## config.mk

```make
export PLATFORM = ihp-sg13g2
export DESIGN_NAME = mlp_argmax
export DESIGN_NICKNAME = d
export VERILOG_FILES = /design/src/rtl/mlp_argmax.sv
export SDC_FILE = /design/constraint.sdc
export NUM_CORES = 1
export LEC_CHECK = 0
export BUFFER_PORTS_ARGS = -buffer_cell sg13g2_buf_2
export CAP_MARGIN = 20
export CORE_MARGIN = 22
export CORE_UTILIZATION = 50
export CTS_CLUSTER_DIAMETER = 40
export DETAILED_ROUTE_END_ITERATION = 12
export GPL_TIMING_DRIVEN = 1
export PLACE_DENSITY_LB_ADDON = 0.3
export SLEW_MARGIN = 20
export SYNTH_ARGS = -nofsm -noshare
export SYNTH_HDL_FRONTEND = slang
export SYNTH_SLANG_ARGS = --single-unit
```

## constraint.sdc

```tcl
create_clock -name clk -period 4.7 [get_ports clk]
set_input_delay 0.235 -clock clk [delete_from_list [all_inputs] [get_ports clk]]
set_output_delay 0.235 -clock clk [all_outputs]
set_load 0.02 [all_outputs]
```

## src/rtl/mlp_argmax.sv

```systemverilog
// Streaming float32 argmax: finds index and value of the largest of N elements per sample.
// Optional MLP_ARGMAX_NAN_CHECK_EN: NaN elements are skipped and flagged on out_nan.
module mlp_argmax #(
  parameter int N     = 4,
  parameter int IDX_W = ($clog2(N) > 0) ? $clog2(N) : 1
) (
  input  logic             clk,
  input  logic             rst,
  input  logic             in_valid,
  output logic             in_ready,
  input  logic [31:0]      in_data,
  output logic             out_valid,
  input  logic             out_ready,
  output logic [IDX_W-1:0] out_idx,
  output logic [31:0]      out_value,
  output logic             out_nan,
  output logic             busy
);

  typedef enum logic {ACCUM, HOLD} state_t;

  localparam logic [IDX_W-1:0] LAST = IDX_W'(N - 1);

  state_t           r_state;
  logic [IDX_W-1:0] r_count;
  logic [IDX_W-1:0] r_best_idx;
  logic [31:0]      r_best_val;
  logic             r_in_ready;
  logic             r_out_valid;
  logic             r_busy;

  logic w_accept;
  logic w_last;
  logic w_take;

  // Strict float32 "a > b" on raw bits; signed zeros are equal, infinities sort naturally.
  function automatic logic f_greater(input logic [31:0] a, input logic [31:0] b);
    if (a[30:0] == 31'd0 && b[30:0] == 31'd0) return 1'b0;
    if (a[31] != b[31]) return !a[31];
    if (!a[31]) return a[30:0] > b[30:0];
    return a[30:0] < b[30:0];
  endfunction

  assign w_accept = in_valid && r_in_ready && (r_state == ACCUM);
  assign w_last   = (r_count == LAST);

`ifdef MLP_ARGMAX_NAN_CHECK_EN
  logic r_have_best;
  logic r_nan;
  logic w_is_nan;

  assign w_is_nan = (in_data[30:23] == 8'hFF) && (in_data[22:0] != 23'd0);

  // NOTE: every always_comb output gets a default first, so no latch is inferred.
  always_comb begin
    w_take = 1'b0;
    if (!w_is_nan)
      w_take = (r_count == '0) || !r_have_best || f_greater(in_data, r_best_val);
  end

  always_ff @(posedge clk) begin
    if (!rst) begin
      r_have_best <= 1'b0;
      r_nan       <= 1'b0;
    end else if (w_accept) begin
      r_nan <= ((r_count == '0) ? 1'b0 : r_nan) | w_is_nan;
      if (w_take)
        r_have_best <= 1'b1;
      else if (r_count == '0)
        r_have_best <= 1'b0;
    end else if (r_state == HOLD && out_ready) begin
      r_nan <= 1'b0;
    end
  end

  assign out_nan = r_nan;
`else
  always_comb begin
    w_take = 1'b0;
    w_take = (r_count == '0) || f_greater(in_data, r_best_val);
  end

  assign out_nan = 1'b0;
`endif

  // NOTE: sequential state is written with non-blocking assignments only.
  always_ff @(posedge clk) begin
    if (!rst) begin
      r_state     <= ACCUM;
      r_count     <= '0;
      r_best_idx  <= '0;
      r_best_val  <= 32'd0;
      r_in_ready  <= 1'b0;
      r_out_valid <= 1'b0;
      r_busy      <= 1'b0;
    end else begin
      case (r_state)
        ACCUM: begin
          r_in_ready <= 1'b1;
          if (w_accept) begin
            r_count <= w_last ? '0 : r_count + 1'b1;
            if (w_take) begin
              r_best_val <= in_data;
              r_best_idx <= r_count;
            end else if (r_count == '0) begin
              // Only reachable for a NaN element 0: park the canonical all-NaN result.
              r_best_val <= 32'h7FC0_0000;
              r_best_idx <= '0;
            end
            if (w_last) begin
              r_state     <= HOLD;
              r_out_valid <= 1'b1;
              r_in_ready  <= 1'b0;
              r_busy      <= 1'b0;
            end else begin
              r_busy <= 1'b1;
            end
          end
        end
        HOLD: begin
          if (out_ready) begin
            r_state     <= ACCUM;
            r_out_valid <= 1'b0;
            r_in_ready  <= 1'b1;
          end
        end
        default: r_state <= ACCUM;
      endcase
    end
  end

  assign in_ready  = r_in_ready;
  assign out_valid = r_out_valid;
  assign out_idx   = r_best_idx;
  assign out_value = r_best_val;
  assign busy      = r_busy;

endmodule

```

## ihp-sg13g2_excerpts/config.mk

```make
# From ihp-sg13g2/config.mk (excerpt)
# The design's config.mk overrides what is set with ?=.
export DONT_USE_CELLS += \
sg13g2_lgcp_1 \
sg13g2_sighold \
sg13g2_slgcp_1 \
sg13g2_dfrbp_2
export IO_PLACER_V ?= Metal2
export IO_PLACER_H ?= Metal3
export CORE_MARGIN ?= 17.5
export PLACE_DENSITY ?= 0.65
export MIN_ROUTING_LAYER    ?= Metal2
export MAX_ROUTING_LAYER    ?= Metal5
```

## ihp-sg13g2_excerpts/tech.lef

```lef
# From ihp-sg13g2/lef/sg13g2_tech.lef (excerpt)
LAYER Metal1
  TYPE ROUTING ;
  DIRECTION HORIZONTAL ;
  PITCH 0.42 ;
  WIDTH 0.16 ;
END Metal1
LAYER Metal2
  TYPE ROUTING ;
  DIRECTION VERTICAL ;
  PITCH 0.48 ;
  WIDTH 0.20 ;
END Metal2
LAYER Metal3
  TYPE ROUTING ;
  DIRECTION HORIZONTAL ;
  PITCH 0.42 ;
  WIDTH 0.20 ;
END Metal3
LAYER Metal4
  TYPE ROUTING ;
  DIRECTION VERTICAL ;
  PITCH 0.48 ;
  WIDTH 0.20 ;
END Metal4
LAYER Metal5
  TYPE ROUTING ;
  DIRECTION HORIZONTAL ;
  PITCH 0.42 ;
  WIDTH 0.20 ;
END Metal5
# From ihp-sg13g2/lef/sg13g2_stdcell.lef (excerpt)
SITE CoreSite
  CLASS CORE ;
  SIZE 0.48 BY 3.78 ;
END CoreSite
```

## ihp-sg13g2_excerpts/setRC.tcl

```tcl
# From ihp-sg13g2/setRC.tcl (excerpt)
# Resistance in kohm and capacitance in pF, per um of wire. Final timing uses extracted values instead.
set_layer_rc -layer Metal2 -resistance 2.53519E-03 -capacitance 1.69121E-04
set_layer_rc -layer Metal3 -resistance 1.54329E-03 -capacitance 1.82832E-04
set_layer_rc -layer Metal4 -resistance 6.31424E-04 -capacitance 1.66454E-04
set_layer_rc -layer Metal5 -resistance 6.84051E-04 -capacitance 8.57431E-05
set_wire_rc -signal -resistance 2.07259E-03 -capacitance 1.73072E-04
set_wire_rc -clock -resistance 2.48603E-03 -capacitance 1.44812E-04
```

## ihp-sg13g2_excerpts/cells.lib

```liberty
/* Excerpt of the cell library that the flow read, with its values unchanged. It holds, for a
   selection of cell families, the type with the most total area after synthesis (run 1). It also
   covers part of the worst setup path after layout (run 1). Some of that path's arcs have their
   delay table, in full. Of an arc's conditions, only those that set its delay on the path are kept.
   Everything else is left out. */
/* ihp-sg13g2/lib/sg13g2_stdcell_typ_1p20V_25C.lib */
library (sg13g2_stdcell_typ_1p20V_25C) {
  delay_model : table_lookup;
  capacitive_load_unit (1,pf);
  leakage_power_unit : "1pW";
  time_unit : "1ns";
  voltage_unit : "1V";
  nom_temperature : 25;
  nom_voltage : 1.2;
  operating_conditions (sg13g2_stdcell_typ_1p20V_25C) {
    process : 1;
    temperature : 25;
    voltage : 1.2;
  }
  lu_table_template (TIMING_DELAY_7x7ds1) {
    variable_1 : input_net_transition;
    variable_2 : total_output_net_capacitance;
  }
  cell (sg13g2_a221oi_1) {
    area : 14.5152;
    pin (Y) {
      direction : "output";
      function : "!((A1*A2)+(B1*B2)+C1)";
      max_capacitance : 0.3;
      timing () {
        related_pin : "B2";
        timing_sense : negative_unate;
        timing_type : combinational;
        when : "(A1 * !A2 * B1 * !C1)";
        cell_fall (TIMING_DELAY_7x7ds1) {
          index_1 ("0.0186, 0.0966, 0.174, 0.3294, 0.6408, 1.263, 2.5074");
          index_2 ("0.001, 0.0234, 0.039, 0.0648, 0.108, 0.18, 0.3");
          values ( \
            "0.0498867, 0.144557, 0.208951, 0.315094, 0.492748, 0.787983, 1.27972", \
            "0.0800068, 0.18212, 0.247017, 0.353326, 0.530963, 0.826473, 1.31815", \
            "0.100425, 0.214726, 0.282057, 0.389489, 0.567224, 0.862767, 1.35506", \
            "0.129374, 0.268733, 0.343758, 0.457696, 0.638548, 0.934714, 1.42675", \
            "0.1694, 0.353987, 0.444873, 0.575019, 0.771857, 1.07811, 1.5724", \
            "0.220905, 0.479876, 0.597688, 0.762222, 0.994104, 1.3355, 1.85523", \
            "0.286116, 0.650508, 0.818112, 1.03769, 1.33628, 1.75066, 2.34459" \
          );
        }
      }
    }
    pin (A1) {
      direction : "input";
      capacitance : 0.00296655;
    }
    pin (A2) {
      direction : "input";
      capacitance : 0.00300247;
    }
    pin (B1) {
      direction : "input";
      capacitance : 0.00292453;
    }
    pin (B2) {
      direction : "input";
      capacitance : 0.00302059;
    }
    pin (C1) {
      direction : "input";
      capacitance : 0.0028559;
    }
  }
  cell (sg13g2_and2_1) {
    area : 9.072;
    cell_leakage_power : 137.61;
    pin (X) {
      direction : "output";
      function : "(A*B)";
      max_capacitance : 0.3;
    }
    pin (A) {
      direction : "input";
      capacitance : 0.00254256;
    }
    pin (B) {
      direction : "input";
      capacitance : 0.00253612;
    }
  }
  cell (sg13g2_dfrbpq_1) {
    area : 48.9888;
    cell_leakage_power : 510.516;
    pin (Q) {
      direction : "output";
      function : "IQ";
      max_capacitance : 0.3;
    }
    pin (CLK) {
      direction : "input";
      capacitance : 0.00276968;
    }
    pin (D) {
      direction : "input";
      capacitance : 0.00141962;
    }
    pin (RESET_B) {
      direction : "input";
      capacitance : 0.00508666;
    }
    ff (IQ,IQN) {
      clear : "RESET_B'";
      clocked_on : "CLK";
      next_state : "D";
    }
  }
  cell (sg13g2_mux2_1) {
    area : 18.144;
    cell_leakage_power : 246.339;
    pin (X) {
      direction : "output";
      function : "(!S*A0)+(S*A1)";
      max_capacitance : 0.3;
      timing () {
        related_pin : "S";
        timing_sense : negative_unate;
        timing_type : combinational;
        when : "(A0 * !A1)";
        cell_fall (TIMING_DELAY_7x7ds1) {
          index_1 ("0.0186, 0.0966, 0.174, 0.3294, 0.6408, 1.263, 2.5074");
          index_2 ("0.001, 0.0234, 0.039, 0.0648, 0.108, 0.18, 0.3");
          values ( \
            "0.138607, 0.204684, 0.240811, 0.299048, 0.395457, 0.555442, 0.821987", \
            "0.171992, 0.237997, 0.274246, 0.332492, 0.428918, 0.58914, 0.855724", \
            "0.193266, 0.259153, 0.295551, 0.353757, 0.450214, 0.610351, 0.876965", \
            "0.223782, 0.289763, 0.326061, 0.384371, 0.480781, 0.640974, 0.90745", \
            "0.268417, 0.334422, 0.370815, 0.429111, 0.525507, 0.685743, 0.952196", \
            "0.330238, 0.396961, 0.433315, 0.491585, 0.588106, 0.748273, 1.01484", \
            "0.412935, 0.481315, 0.517845, 0.576458, 0.672935, 0.833431, 1.0999" \
          );
        }
      }
    }
    pin (A0) {
      direction : "input";
      capacitance : 0.00278055;
    }
    pin (A1) {
      direction : "input";
      capacitance : 0.00288461;
    }
    pin (S) {
      direction : "input";
      capacitance : 0.00505031;
    }
  }
  cell (sg13g2_nand4_1) {
    area : 10.8864;
    pin (Y) {
      direction : "output";
      function : "!(A*B*C*D)";
      max_capacitance : 0.3;
      timing () {
        related_pin : "A";
        timing_sense : negative_unate;
        timing_type : combinational;
        cell_fall (TIMING_DELAY_7x7ds1) {
          index_1 ("0.0186, 0.0966, 0.174, 0.3294, 0.6408, 1.263, 2.5074");
          index_2 ("0.001, 0.0234, 0.039, 0.0648, 0.108, 0.18, 0.3");
          values ( \
            "0.0571422, 0.23621, 0.358715, 0.560983, 0.899797, 1.46363, 2.40448", \
            "0.0832838, 0.269501, 0.392465, 0.595222, 0.934148, 1.49842, 2.43911", \
            "0.101703, 0.302745, 0.426483, 0.629321, 0.968394, 1.53301, 2.47339", \
            "0.128065, 0.362824, 0.492718, 0.69756, 1.03638, 1.60097, 2.54196", \
            "0.166688, 0.458366, 0.607765, 0.829731, 1.17673, 1.74079, 2.68016", \
            "0.222943, 0.598115, 0.783269, 1.04512, 1.43144, 2.02012, 2.9652", \
            "0.306275, 0.798252, 1.03454, 1.36326, 1.83016, 2.50546, 3.51282" \
          );
        }
      }
    }
    pin (A) {
      direction : "input";
      capacitance : 0.00287103;
    }
    pin (B) {
      direction : "input";
      capacitance : 0.00301034;
    }
    pin (C) {
      direction : "input";
      capacitance : 0.00302907;
    }
    pin (D) {
      direction : "input";
      capacitance : 0.00299934;
    }
  }
}
```

Word-level counts from Yosys, hierarchy flattened
Cells that the tools add are included.
{"block": "classes", "addsub": 1, "n_mul": 0, "div_mod_pow": 0, "n_lt_le_gt_ge": 2, "n_eq_ne": 5, "n_shift": 0, "muxes": 29, "bitwise_logic": 1, "n_reduce_logical": 12}
{"operator": "2-to-1 mux 32 bit", "count": 2}
{"operator": "logical NOT 31 bit", "count": 2}
{"operator": "> comparator 31 bit", "count": 1}
{"operator": "less-than comparator 31 bit", "count": 1}
{"operator": "2-to-1 mux 1 bit", "count": 21}
{"operator": "2-to-1 mux 2 bit", "count": 3}
{"operator": "inequality test 2 bit, second input constant", "count": 3}
{"operator": "one-hot mux 1 bit (2 select lines)", "count": 3}
{"operator": "AND reduction 3 bit", "count": 2}
{"operator": "logical AND 1 bit", "count": 3}
{"operator": "adder 2 x 1 -> 2 bit, second input constant", "count": 1}
{"operator": "equality test 2 bit, second input constant", "count": 1}
{"operator": "logical NOT 2 bit", "count": 1}
{"operator": "AND reduction 2 bit", "count": 1}
{"operator": "nonzero test 2 bit", "count": 1}
{"operator": "logical NOT 1 bit", "count": 1}
{"operator": "logical OR 1 bit", "count": 1}
{"operator": "inequality test 1 bit", "count": 1}
{"operator": "inverter 1 bit", "count": 1}
{"block": "word_totals", "register_bits": 40, "latchBits": 0, "ramBits": 0, "romBits": 0, "n_memories": 0}

Logic depth before layout (Yosys ltp)
Gate-level depths: netlist (run 1).
{"block": "depth", "word_depth": 12, "ltp_mapped": 10, "ltp_nobuf": 9}

Worst setup path after synthesis (run 1)
Ideal clock, no wire load.
{"block": "synth_path", "kind": "flip-flop to flip-flop", "start": "register r_best_val[5], in the netlist out_value[5]", "end": "register r_best_val[10], in the netlist out_value[10]", "setup_time_ps": 122, "arrival_time_ps": 1587, "required_ps": 4578, "setup_slack_ps": 2992, "stages_incl_launch_ff": 11, "n_path_buf": 1, "period_less_slack_ps": 1708, "cell_sequence": "dfrbpq_1 > inv_1 > a22oi_1 > and4_1 > a221oi_1 > nand3b_1 > a221oi_1 > mux2_2 > a21oi_2 > buf_8 > mux2_1"}
{"block": "synth_via", "elab_chain_len": 8}
{"element": "from (decl)", "line_no": "27", "text": "logic [31:0] r_best_val;"}
{"element": "from (signal assigned)", "line_no": "103", "text": "r_best_val <= in_data;"}
{"element": "> comparator 31 bit", "line_no": "40", "text": "if (!a[31]) return a[30:0] > b[30:0];"}
{"element": "2-to-1 mux 1 bit", "line_no": "40"}
{"element": "2-to-1 mux 1 bit", "line_no": "41", "text": "return a[30:0] < b[30:0];"}
{"element": "2-to-1 mux 1 bit", "line_no": "40"}
{"element": "2-to-1 mux 1 bit (*)", "line_no": "39", "text": "if (a[31] != b[31]) return !a[31];"}
{"element": "logical OR 1 bit (*)", "line_no": "80", "text": "w_take = (r_count == '0) || f_greater(in_data, r_best_val);"}
{"element": "nonzero test 2 bit (no line)"}
{"element": "AND reduction 3 bit (no line)"}
Every way passes the cells marked *; elsewhere a longest branch is shown, timed or not.
A chain may end at the register's enable or synchronous reset.

Worst setup path after layout (run 1)
{"block": "layout_path", "start": "register r_best_val[27], in the netlist out_value[27]", "end": "register r_best_val[5], in the netlist out_value[5]"}
The elaborated chain is that of the path after synthesis.

Cells and area after synthesis (run 1), for the excerpt's cell types
{"cell_type": "dfrbpq_1", "count": 40, "area_um2": 1959.6}
{"cell_type": "mux2_1", "count": 30, "area_um2": 544.3}
{"cell_type": "and2_1", "count": 51, "area_um2": 462.7}
{"cell_type": "a221oi_1", "count": 7, "area_um2": 101.6}
{"cell_type": "nand4_1", "count": 8, "area_um2": 87.1}
{"cell_type": "types not in the excerpt (27)", "count": 193, "area_um2": 1897.7}
{"cell_type": "all cells", "count": 329, "area_um2": 5053.0}

Cell delays on the worst setup path of the routed design (run 1)
Extracted parasitics: loads include the wires, and delays are computed at the effective capacitance, not at the whole load.
{"block": "layout_launch", "kind": "flip-flop to flip-flop", "launch_clk_at_ns": 0.2247}
{"cell_type": "dfrbpq_1", "arc": "CLK to Q", "edge_in_out": "rise to rise", "wire_delay_in_ns": 0.0000, "input_slew_ns": 0.0383, "fanout": 6, "load_cap_pF": 0.0308, "arc_delay_ns": 0.2515, "t_out_ns": 0.4762}
{"cell_type": "xnor2_1", "arc": "A to Y", "edge_in_out": "rise to rise", "wire_delay_in_ns": 0.0006, "input_slew_ns": 0.1306, "fanout": 1, "load_cap_pF": 0.0054, "arc_delay_ns": 0.1268, "t_out_ns": 0.6036}
{"cell_type": "and4_1", "arc": "C to X", "edge_in_out": "rise to rise", "wire_delay_in_ns": 0.0000, "input_slew_ns": 0.0819, "fanout": 1, "load_cap_pF": 0.0039, "arc_delay_ns": 0.1694, "t_out_ns": 0.7731}
{"cell_type": "and3_1", "arc": "C to X", "edge_in_out": "rise to rise", "wire_delay_in_ns": 0.0000, "input_slew_ns": 0.0417, "fanout": 2, "load_cap_pF": 0.0115, "arc_delay_ns": 0.1470, "t_out_ns": 0.9202}
{"cell_type": "nand4_1", "arc": "A to Y", "edge_in_out": "rise to fall", "wire_delay_in_ns": 0.0001, "input_slew_ns": 0.0648, "fanout": 2, "load_cap_pF": 0.0130, "arc_delay_ns": 0.1707, "t_out_ns": 1.0910}
{"cell_type": "a21oi_1", "arc": "B1 to Y", "edge_in_out": "fall to rise", "wire_delay_in_ns": 0.0002, "input_slew_ns": 0.1759, "fanout": 1, "load_cap_pF": 0.0056, "arc_delay_ns": 0.1210, "t_out_ns": 1.2122}
{"cell_type": "a221oi_1", "arc": "B2 to Y", "edge_in_out": "rise to fall", "wire_delay_in_ns": 0.0001, "input_slew_ns": 0.0950, "fanout": 1, "load_cap_pF": 0.0067, "arc_delay_ns": 0.1053, "t_out_ns": 1.3176}
{"cell_type": "mux2_2", "arc": "S to X", "edge_in_out": "fall to fall", "wire_delay_in_ns": 0.0001, "input_slew_ns": 0.0896, "fanout": 5, "load_cap_pF": 0.0267, "arc_delay_ns": 0.2018, "t_out_ns": 1.5194}
{"cell_type": "a21oi_2", "arc": "B1 to Y", "edge_in_out": "fall to rise", "wire_delay_in_ns": 0.0005, "input_slew_ns": 0.0725, "fanout": 8, "load_cap_pF": 0.0416, "arc_delay_ns": 0.1851, "t_out_ns": 1.7050}
{"cell_type": "buf_1", "arc": "A to X", "edge_in_out": "rise to rise", "wire_delay_in_ns": 0.0003, "input_slew_ns": 0.1949, "fanout": 7, "load_cap_pF": 0.0451, "arc_delay_ns": 0.2349, "t_out_ns": 1.9402}
{"cell_type": "buf_1", "arc": "A to X", "edge_in_out": "rise to rise", "wire_delay_in_ns": 0.0008, "input_slew_ns": 0.1889, "fanout": 8, "load_cap_pF": 0.0510, "arc_delay_ns": 0.2503, "t_out_ns": 2.1913}
{"cell_type": "mux2_1", "arc": "S to X", "edge_in_out": "rise to fall", "wire_delay_in_ns": 0.0005, "input_slew_ns": 0.2126, "fanout": 1, "load_cap_pF": 0.0055, "arc_delay_ns": 0.2141, "t_out_ns": 2.4059}
{"block": "layout_path_end", "arrival_time_ns": 2.4060, "required_ns": 4.8108, "setup_slack_ns": 2.4048}

==> impl_metrics.toml, run 1 <==
[outcome]
status = "complete, no violations"

[floorplan]
initial_core_util_pct = 51.3
num_rows = 26
dieArea_um2 = 20900
die_height_um = 145
io_pins = 74
n_tap_cell = 0
coreArea_um2 = 9860
fp.dieW_um = 145

[placed_design]
dp_hpwl_um = 9070
pre_cts_slack_ns = 2.35
io_buffers = 72
place_congestion = 0.522
place_area_um2 = 5950

[global_route]
antenna_found_initial = 0
grt_max_degree = 9
grt_first_pass_wirelength_um = 17100
grt_usage_pct = 7.23
first_global_vias = 2595
overflow = 0

[timing]
rsz0062_at_grt = "false"
worst_slew_pin_slew_ns = 0.250
max_freq_ghz = 0.436
slew_headroom_pct = 90.0
timing.final.hold_violations = 0
fin_setup_tns_ns = 0
setup_viol = 0
clock_skew_ns = 0.00376
fin_hold_ws_ns = 0.159
drv_slew = 0
finalCritPeriodShare_pct = 48.8
drv_fanout = 0
fin_crit_ns = 2.30
setup_ws_ns = 2.40

[clock_network]
clkSinkCount = 40
cts_root_buf = "buf_4"
cts_tree = "done"
post-cts-setup-buffers = 0
clk_pin_slew_ns = 0.04
cts_resized = 0
ctsHoldBuffers = 0
numCtsBuffers = 9
clock_path_buffers = 2
clkLatencyLatePin_ns = 0.23
h-tree-depth = 3

[finish]
nets = 489
multi_input_area_um2 = 2820
final.fill_count = 543
final_cell_area_um2 = 6090
syn2layout_area_growth_pct = 20.4
n_antenna_cell = 0
final_layout_size_suffix_gt1_share_pct = 20.4
final_core_util_pct = 61.7
seq_area_um2 = 1960

[worst_hold_path]
hold_depth = 2
hp-class = "input pin to flop"

[critical_path]
critPathKind = "flop to flop"
endpoint_kind = "flop"
crit_slowest_cell = "dfrbpq_1"
reg2reg_setup_slack_ns = 2.40
cp_common_cell = "buf_1"
worst-path-stages = 11
cp_max_fo = 8
critPathLaunchType = "flop"
cp_top_family = "simple AND/OR/NAND/NOR gates"
worst_ep_required_time_ns = 4.81
worst-path-buf-inv = 2
reg2regPathDepth = 11
critPathMaxStageDelay_ns = 0.25
path_cells = "xnor2_1 -> and4_1 -> and3_1 -> nand4_1 -> a21oi_1 -> a221oi_1 -> mux2_2 -> a21oi_2 -> buf_1 -> buf_1 -> mux2_1"
arrival_ns = 2.41

[drt]
vias_per_cell = 5.59
drtIter0Drc = 167
avgRoutedWirePerCell_um = 24.5
drc_errors = 0
ant_nets = 0
routed_wl_um = 11000
vias = 2519
first_pass_iters = 4

[yosys]
ys_ff_latch = 40
ys_seq_area_share_pct = 38.8
avgSynthCellArea_um2 = 15.4
yosysWarnings = 1
synthCells = 329
synth_area_um2 = 5050
synthDistinctLibCells = 32

[power_and_ir_drop]
p_per_area_nw_per_um2 = 132
p_leak_nw = 265
ir_drop_uv = 1250

[run]
maxCapViolations = 0
==> layer usage <==
layer | up-vias | share of wire (%) | track usage, % | routed length, um
Metal1 | 1360 | - | - | -
Metal2 | 1118 | 58 | 19.7 | 6420
Metal5 | - | 0 | 0 | 0
Metal3 | 41 | 41 | 10.4 | 4490
Metal4 | 0 | 1.2 | 0 | 129
==> where the power goes <==
part	total, mW	internal (mW)	switching, mW
Sequential	0.507	0.489	0.0187
Combinational	0.152	0.0753	0.0763
Clock	0.144	0.0701	0.0738
Total	0.803	0.634	0.169
==> cells by family after synthesis <==
kind of cell / share of synthesized area, %
AND/OR/NAND/NOR: 31.2
buffers and inverters: 5.06
AO/OA/AOI/OAI: 7.79
flip-flops: 38.8
XOR/XNOR: 4.88
other: 0.287
multiplexers: 12.0
==> synth_stat cells (all sizes together) <==
master	instances	area (um^2)
a221oi	7	102
or3	1	12.7
a21oi	8	78.0
nor3	2	18.1
mux2	33	604
and3	2	25.4
tiehi	1	7.26
nand4	8	87.1
o21ai	20	181
nand3b	5	63.5
nor2	27	196
dfrbpq	40	1960
buf	12	136
tielo	1	7.26
inv	22	120
nand2b	20	187
nand3	1	9.07
or2	1	10.9
nor4	21	261
and4	2	29.0
nand2	5	36.3
a22oi	3	32.5
xnor2	7	102
xor2	10	145
nor2b	19	180
and2	51	463
==> worst reg2reg max path, stage by stage (launching register included) <==
cell and delay (ns):
dfrbpq_1 0.25, xnor2_1 0.13, and4_1 0.17, and3_1 0.15, nand4_1 0.17, a21oi_1 0.12
a221oi_1 0.11, mux2_2 0.20, a21oi_2 0.19, buf_1 0.24, buf_1 0.25, mux2_1 0.21
==> sequential cells by signal, indices dropped and copies added (netlist names) <==
register,flops
busy,1
in_ready,1
out_idx,2
out_valid,1
out_value,32
r_count,2
r_state,1
==> path summary, 6_finish.rpt <==
kind | startpoint | end
worst max-delay path | out_value[27]$_SDFFE_PN0P_ | out_value[5]$_SDFFE_PN0P_
worst min-delay path | out_ready | out_valid$_SDFFE_PN0P_
worst max register to register | out_value[27]$_SDFFE_PN0P_ | out_value[5]$_SDFFE_PN0P_
worst min register to register | out_valid$_SDFFE_PN0P_ | out_valid$_SDFFE_PN0P_
==> final cells by class <==
| class | instances | area share [%] |
|---|---|---|
| Timing Repair Buffer | 86 | 12.4 |
| Sequential cell | 40 | 32.2 |
| Multi-Input combinational cell | 253 | 46.4 |
| Inverter | 22 | 1.97 |
| Tie cell | 41 | 4.89 |
| Clock buffer | 9 | 2.15 |
==> metrics by stage <==
| stage | cells | power [mW] |
|---|---|---|
| 2_1_floorplan | 368 | 0.614 |
| 3_3_place_gp | 442 | 0.662 |
| 3_5_place_dp | 442 | 0.664 |
| 4_1_cts | 451 | 0.810 |
| 5_1_grt | 451 | 0.840 |
| 6_report | 451 | 0.803 |
==> layout by cell type, fill, tap and decap left out, types with 8 or more instances in the layout <==
master,synthesis,layout
and2_1,51,51
nor4_1,18,18
buf_1,9,14
inv_1,22,22
mux2_1,30,30
xor2_1,10,10
tiehi,1,40
nor2b_1,17,17
buf_2,0,72
dfrbpq_1,40,40
buf_4,0,9
nand2b_1,19,19
nand4_1,8,8
o21ai_1,20,20
nor2_1,27,27
(Power assumes the default switching activity.)
==> run 2: changes to the inputs <==
==> constraint.sdc (replaced) <==
create_clock -name clk -period 2.13 [get_ports clk]
set_input_delay 0.1065 -clock clk [delete_from_list [all_inputs] [get_ports clk]]
set_output_delay 0.1065 -clock clk [all_outputs]
set_load 0.02 [all_outputs]
==> impl_metrics.toml, run 2 (synthesis gave the netlist of run 1 again) <==
[finish]
final_cell_area_um2 = 6100
nets = 491
seq_area_um2 = 1960
final_common_cell = "buf_2"
n_antenna_cell = 0
largest_reg_flops = 32
final.fill_count = 552
final_core_util_pct = 61.9
layout.cells.non_filler = 453
syn2layout_area_growth_pct = 20.7
multi_input_area_um2 = 2820
final_layout_size_suffix_gt1_share_pct = 20.3
layout_common_cells = "buf_2, and2_1, dfrbpq_1, tiehi, mux2_1"

[drt]
first_pass_iters = 4
drtIter0Drc = 178
routed_wl_um = 11500
vias = 2582
ant_nets = 0
vias_per_cell = 5.70
drc_errors = 0
avgRoutedWirePerCell_um = 25.3

[critical_path]
worst_ep_required_time_ns = 2.25
cp_max_fo = 8
endpoint_kind = "flop"
path_cells = "inv_1 -> a22oi_1 -> and4_1 -> a221oi_1 -> nand3b_1 -> a221oi_1 -> mux2_2 -> a21oi_2 -> buf_1 -> mux2_2"
critPathMaxStageDelay_ns = 0.26
critPathKind = "flop to flop"
crit_slowest_cell = "mux2_2"
critPathLaunchType = "flop"
arrival_ns = 2.16

[floorplan]
initial_core_util_pct = 51.3
dieArea_um2 = 20900
die_height_um = 145
io_pins = 74
n_tap_cell = 0
coreArea_um2 = 9860
num_rows = 26
fp.dieW_um = 145

[clock_network]
cts_root_buf = "buf_4"
clkLatencyLatePin_ns = 0.23
post-cts-setup-buffers = 0
cts_resized = 0
cts_tree = "done"
clock_path_buffers = 2
numCtsBuffers = 9
h-tree-depth = 3
clk_pin_slew_ns = 0.04
clkSinkCount = 40

[global_route]
overflow = 0
grtUsagemetal4_pct = 0
antenna_found_initial = 0
first_global_vias = 2691
grt_max_degree = 9
grtUsagemetal2_pct = 20.8
grt_first_pass_wirelength_um = 17800
use_metal3_pct = 10.6
grt_usage_pct = 7.53
top_usage_layer = "Metal2"

[outcome]
status = "complete, no violations"

[power_and_ir_drop]
power_mw = 1.79
p_leak_nw = 261
ir_drop_uv = 3810
p_per_area_nw_per_um2 = 294

[timing]
timing.final.hold_violations = 0
clock_skew_ns = 0.00341
drv_slew = 0
slew_headroom_pct = 89.8
worst_slew_pin_slew_ns = 0.256
rsz0062_at_grt = "true"
fin_setup_tns_ns = 0
fin_crit_ns = 2.04
setup_viol = 0
drv_fanout = 0
max_freq_ghz = 0.489
finalCritPeriodShare_pct = 96.0

[placed_design]
io_buffers = 72
place_congestion = 0.525
place_area_um2 = 5970
dp_hpwl_um = 9400
placed_cells = 444

[run]
maxCapViolations = 0

[worst_hold_path]
hp-class = "input pin to flop"
run 2: critical path, delay by kind of cell (launching register included):
kind | cells | cell delay (ns)
compound gates | 4 | 0.60
flops | 1 | 0.22
buf+inv | 2 | 0.29
mux | 2 | 0.48
simple gates | 2 | 0.35
run 2: cell type report:
| type | instances | area share [%] |
|---|---|---|
| clock buffers | 9 | 2.14 |
| inverters | 22 | 1.96 |
| multi-input cells | 253 | 46.3 |
| flip-flops and latches | 40 | 32.1 |
| tie cells | 41 | 4.88 |
| repair buffers | 88 | 12.6 |
run 2: timing repair:
item / in CTS / in global routing
endpoints found under the hold margin: 0 / 0
hold buffers: 0 / 0
endpoints found under the setup margin: 0 / 7
run 2: final timing paths:
kind / start / to / slack (ns) / cells after the start
setup / recovery: out_value[5]$_SDFFE_PN0P_ / out_value[17]$_SDFFE_PN0P_ / 0.09 / 10
hold / removal: out_ready / out_valid$_SDFFE_PN0P_ / 0.03 / 2
setup reg to reg: out_value[5]$_SDFFE_PN0P_ / out_value[17]$_SDFFE_PN0P_ / 0.09 / 10
hold reg to reg: out_valid$_SDFFE_PN0P_ / out_valid$_SDFFE_PN0P_ / 0.32 / 2
run 2: metrics by stage:
step	worst slack [ns]	hold WS, ns
floorplan	0.422	0.193
global placement	0.147	0.268
detailed placement	0.110	0.278
CTS	0.0808	0.0288
global route	-0.0164	0.0220
finish	0.0851	0.0343
run 2: layer usage:
metal / wire (um) / vias up
Metal1: - / 1365
Metal2: 6350 / 1146
Metal3: 4610 / 71
Metal4: 491 / 0
Metal5: 0 / -
run 2: power by group:
| part | total [mW] | switching, mW | internal, mW |
|---|---|---|---|
| sequential | 1.12 | 0.0407 | 1.08 |
| clock | 0.332 | 0.177 | 0.155 |
| combinational | 0.341 | 0.174 | 0.167 |
==> run 3: changes to the inputs <==
--- a/config.mk
+++ b/config.mk
@@ -9,9 +9,12 @@
 export CAP_MARGIN = 20
 export CORE_MARGIN = 22
 export CORE_UTILIZATION = 50
+export CTS_BUF_LIST = sg13g2_buf_16
 export CTS_CLUSTER_DIAMETER = 40
 export DETAILED_ROUTE_END_ITERATION = 12
+export GPL_ROUTABILITY_DRIVEN = 0
 export GPL_TIMING_DRIVEN = 1
+export MAX_ROUTING_LAYER = Metal4
 export PLACE_DENSITY_LB_ADDON = 0.3
 export SLEW_MARGIN = 20
 export SYNTH_ARGS = -nofsm -noshare
==> impl_metrics.toml, run 3 (synthesis gave the netlist of run 1 again) <==
[timing]
drv_slew = 0
slew_headroom_pct = 89.8
timing.final.hold_violations = 0
max_freq_ghz = 0.490
setup_viol = 0
fin_crit_ns = 2.04
drv_fanout = 0
finalCritPeriodShare_pct = 95.8
rsz0062_at_grt = "false"
clock_skew_ns = 0.00292
fin_setup_tns_ns = 0
worst_slew_pin_slew_ns = 0.255

[clock_network]
h-tree-depth = 3
clkSinkCount = 40
clock_path_buffers = 2
cts_root_buf = "buf_16"
clk_pin_slew_ns = 0.02
numCtsBuffers = 9
post-cts-setup-buffers = 0
clkLatencyLatePin_ns = 0.16
cts_tree = "done"

[floorplan]
dieArea_um2 = 20900
n_tap_cell = 0
initial_core_util_pct = 51.3
die_height_um = 145
num_rows = 26
coreArea_um2 = 9860
fp.dieW_um = 145
io_pins = 74

[critical_path]
endpoint_kind = "flop"
critPathMaxStageDelay_ns = 0.26
critPathLaunchType = "flop"
worst_ep_required_time_ns = 2.17
cp_common_cell = "a221oi_1"
reg2reg_from = "out_value[5]$_SDFFE_PN0P_"
critPathKind = "flop to flop"
cp_max_fo = 8
critPathLaunch = "out_value[5]$_SDFFE_PN0P_"
arrival_ns = 2.08
crit_slowest_cell = "mux2_2"
path_cells = "inv_1 -> a22oi_1 -> and4_1 -> a221oi_1 -> nand3b_1 -> a221oi_1 -> mux2_2 -> a21oi_2 -> buf_1 -> mux2_1"

[drt]
first_pass_iters = 4
route.metal4.wl_um = 400
avgRoutedWirePerCell_um = 25.8
wl_metal3_um = 4540
drc_errors = 0
vias_per_cell = 5.71
routed_wl_um = 11700
wl_metal2_um = 6730
vias = 2588
ant_nets = 0
drtIter0Drc = 156

[finish]
final_core_util_pct = 64.7
final_layout_size_suffix_gt1_share_pct = 21.0
final_common_cell = "buf_2"
largest_reg_flops = 32
layout_common_cells = "buf_2, and2_1, dfrbpq_1, tiehi, mux2_1"
syn2layout_area_growth_pct = 26.3
nets = 491
n_antenna_cell = 0
final.fill_count = 523

[power_and_ir_drop]
p_leak_nw = 254
p_sw_mw = 0.462
comb_power_share_pct = 14.8
p_per_area_nw_per_um2 = 365
power.share.clock_pct = 36.9
switching_share_pct = 19.9
ir_drop_uv = 6690
internal_power_mw = 1.86
seqPwrFrac_pct = 48.3

[worst_hold_path]
min_from = "out_ready"
hp-class = "input pin to flop"

[global_route]
grt_max_degree = 9
overflow = 0
grt_usage_pct = 10.7
antenna_found_initial = 0
first_global_vias = 2729
grt_first_pass_wirelength_um = 18100

[placed_design]
dp_hpwl_um = 9400
io_buffers = 72

[outcome]
status = "complete, no violations"

[run]
maxCapViolations = 0
[run 3: changes by cell type in the layout (fill, tap and decap cells not counted)]
cell	previous run	this run
buf_16	0	9
buf_4	9	0
buf_1	16	13
buf_2	72	75
[run 3: final timing paths]
path	end	slack, ns	depth (start not counted)
setup / recovery	out_value[4]$_SDFFE_PN0P_	0.09	10
hold / removal	out_valid$_SDFFE_PN0P_	0.11	2
setup reg to reg	out_value[4]$_SDFFE_PN0P_	0.09	10
hold reg to reg	out_valid$_SDFFE_PN0P_	0.31	2
[run 3: final cells by class]
type                    count  area [um^2]  area share (%)
repair buffers             88          775            12.1
tie cells                  41          298            4.66
clock buffers               9          408            6.40
flip-flops and latches     40         1960            30.7
multi-input cells         253         2820            44.2
inverters                  22          120            1.88
[run 3: per-layer routing]
layer | vias up | global-route usage, % | part of all wire, %
Metal2 | 1144 | 21.4 | 58
Metal4 | 0 | 0 | 3.4
Metal5 | - | - | 0
Metal3 | 75 | 10.7 | 39
Metal1 | 1369 | - | -
[run 3: power groups by stage]
stage	clock (mW)	sequential, mW	combinational [mW]
CTS	0.868	1.12	0.343
global placement	0	1.13	0.334
floorplan	0	1.15	0.209
global route	0.896	1.13	0.374
finish	0.859	1.12	0.344
detailed placement	0	1.13	0.340
[run 3: through the flow]
step                      total power, mW  setup slack [ns]  instances  hold slack [ns]  cell area (um^2)
after floorplan                      1.35             0.422        368            0.193              5340
after global placement               1.46             0.147        444            0.268              5970
after detailed placement             1.47             0.110        444            0.278              5970
after CTS                            2.34            0.0824        453           0.0999              6380
after global routing                 2.40           0.00865        453            0.105              6380
final                                2.33            0.0895        453            0.109              6380
[run 3: worst max-delay path, delay by kind of cell (launching register included)]
kind / cells / cell delay (ns)
AOI/OAI and AO/OA: 4 / 0.62
muxes: 2 / 0.46
and+or+nand+nor: 2 / 0.35
buffers and inverters: 2 / 0.29
DFF: 1 / 0.21
[run 3: repair_timing]
item	4_1_cts	5_1_grt
gates resized for setup	0	3
hold buffers	0	0
setup endpoints to repair	0	8
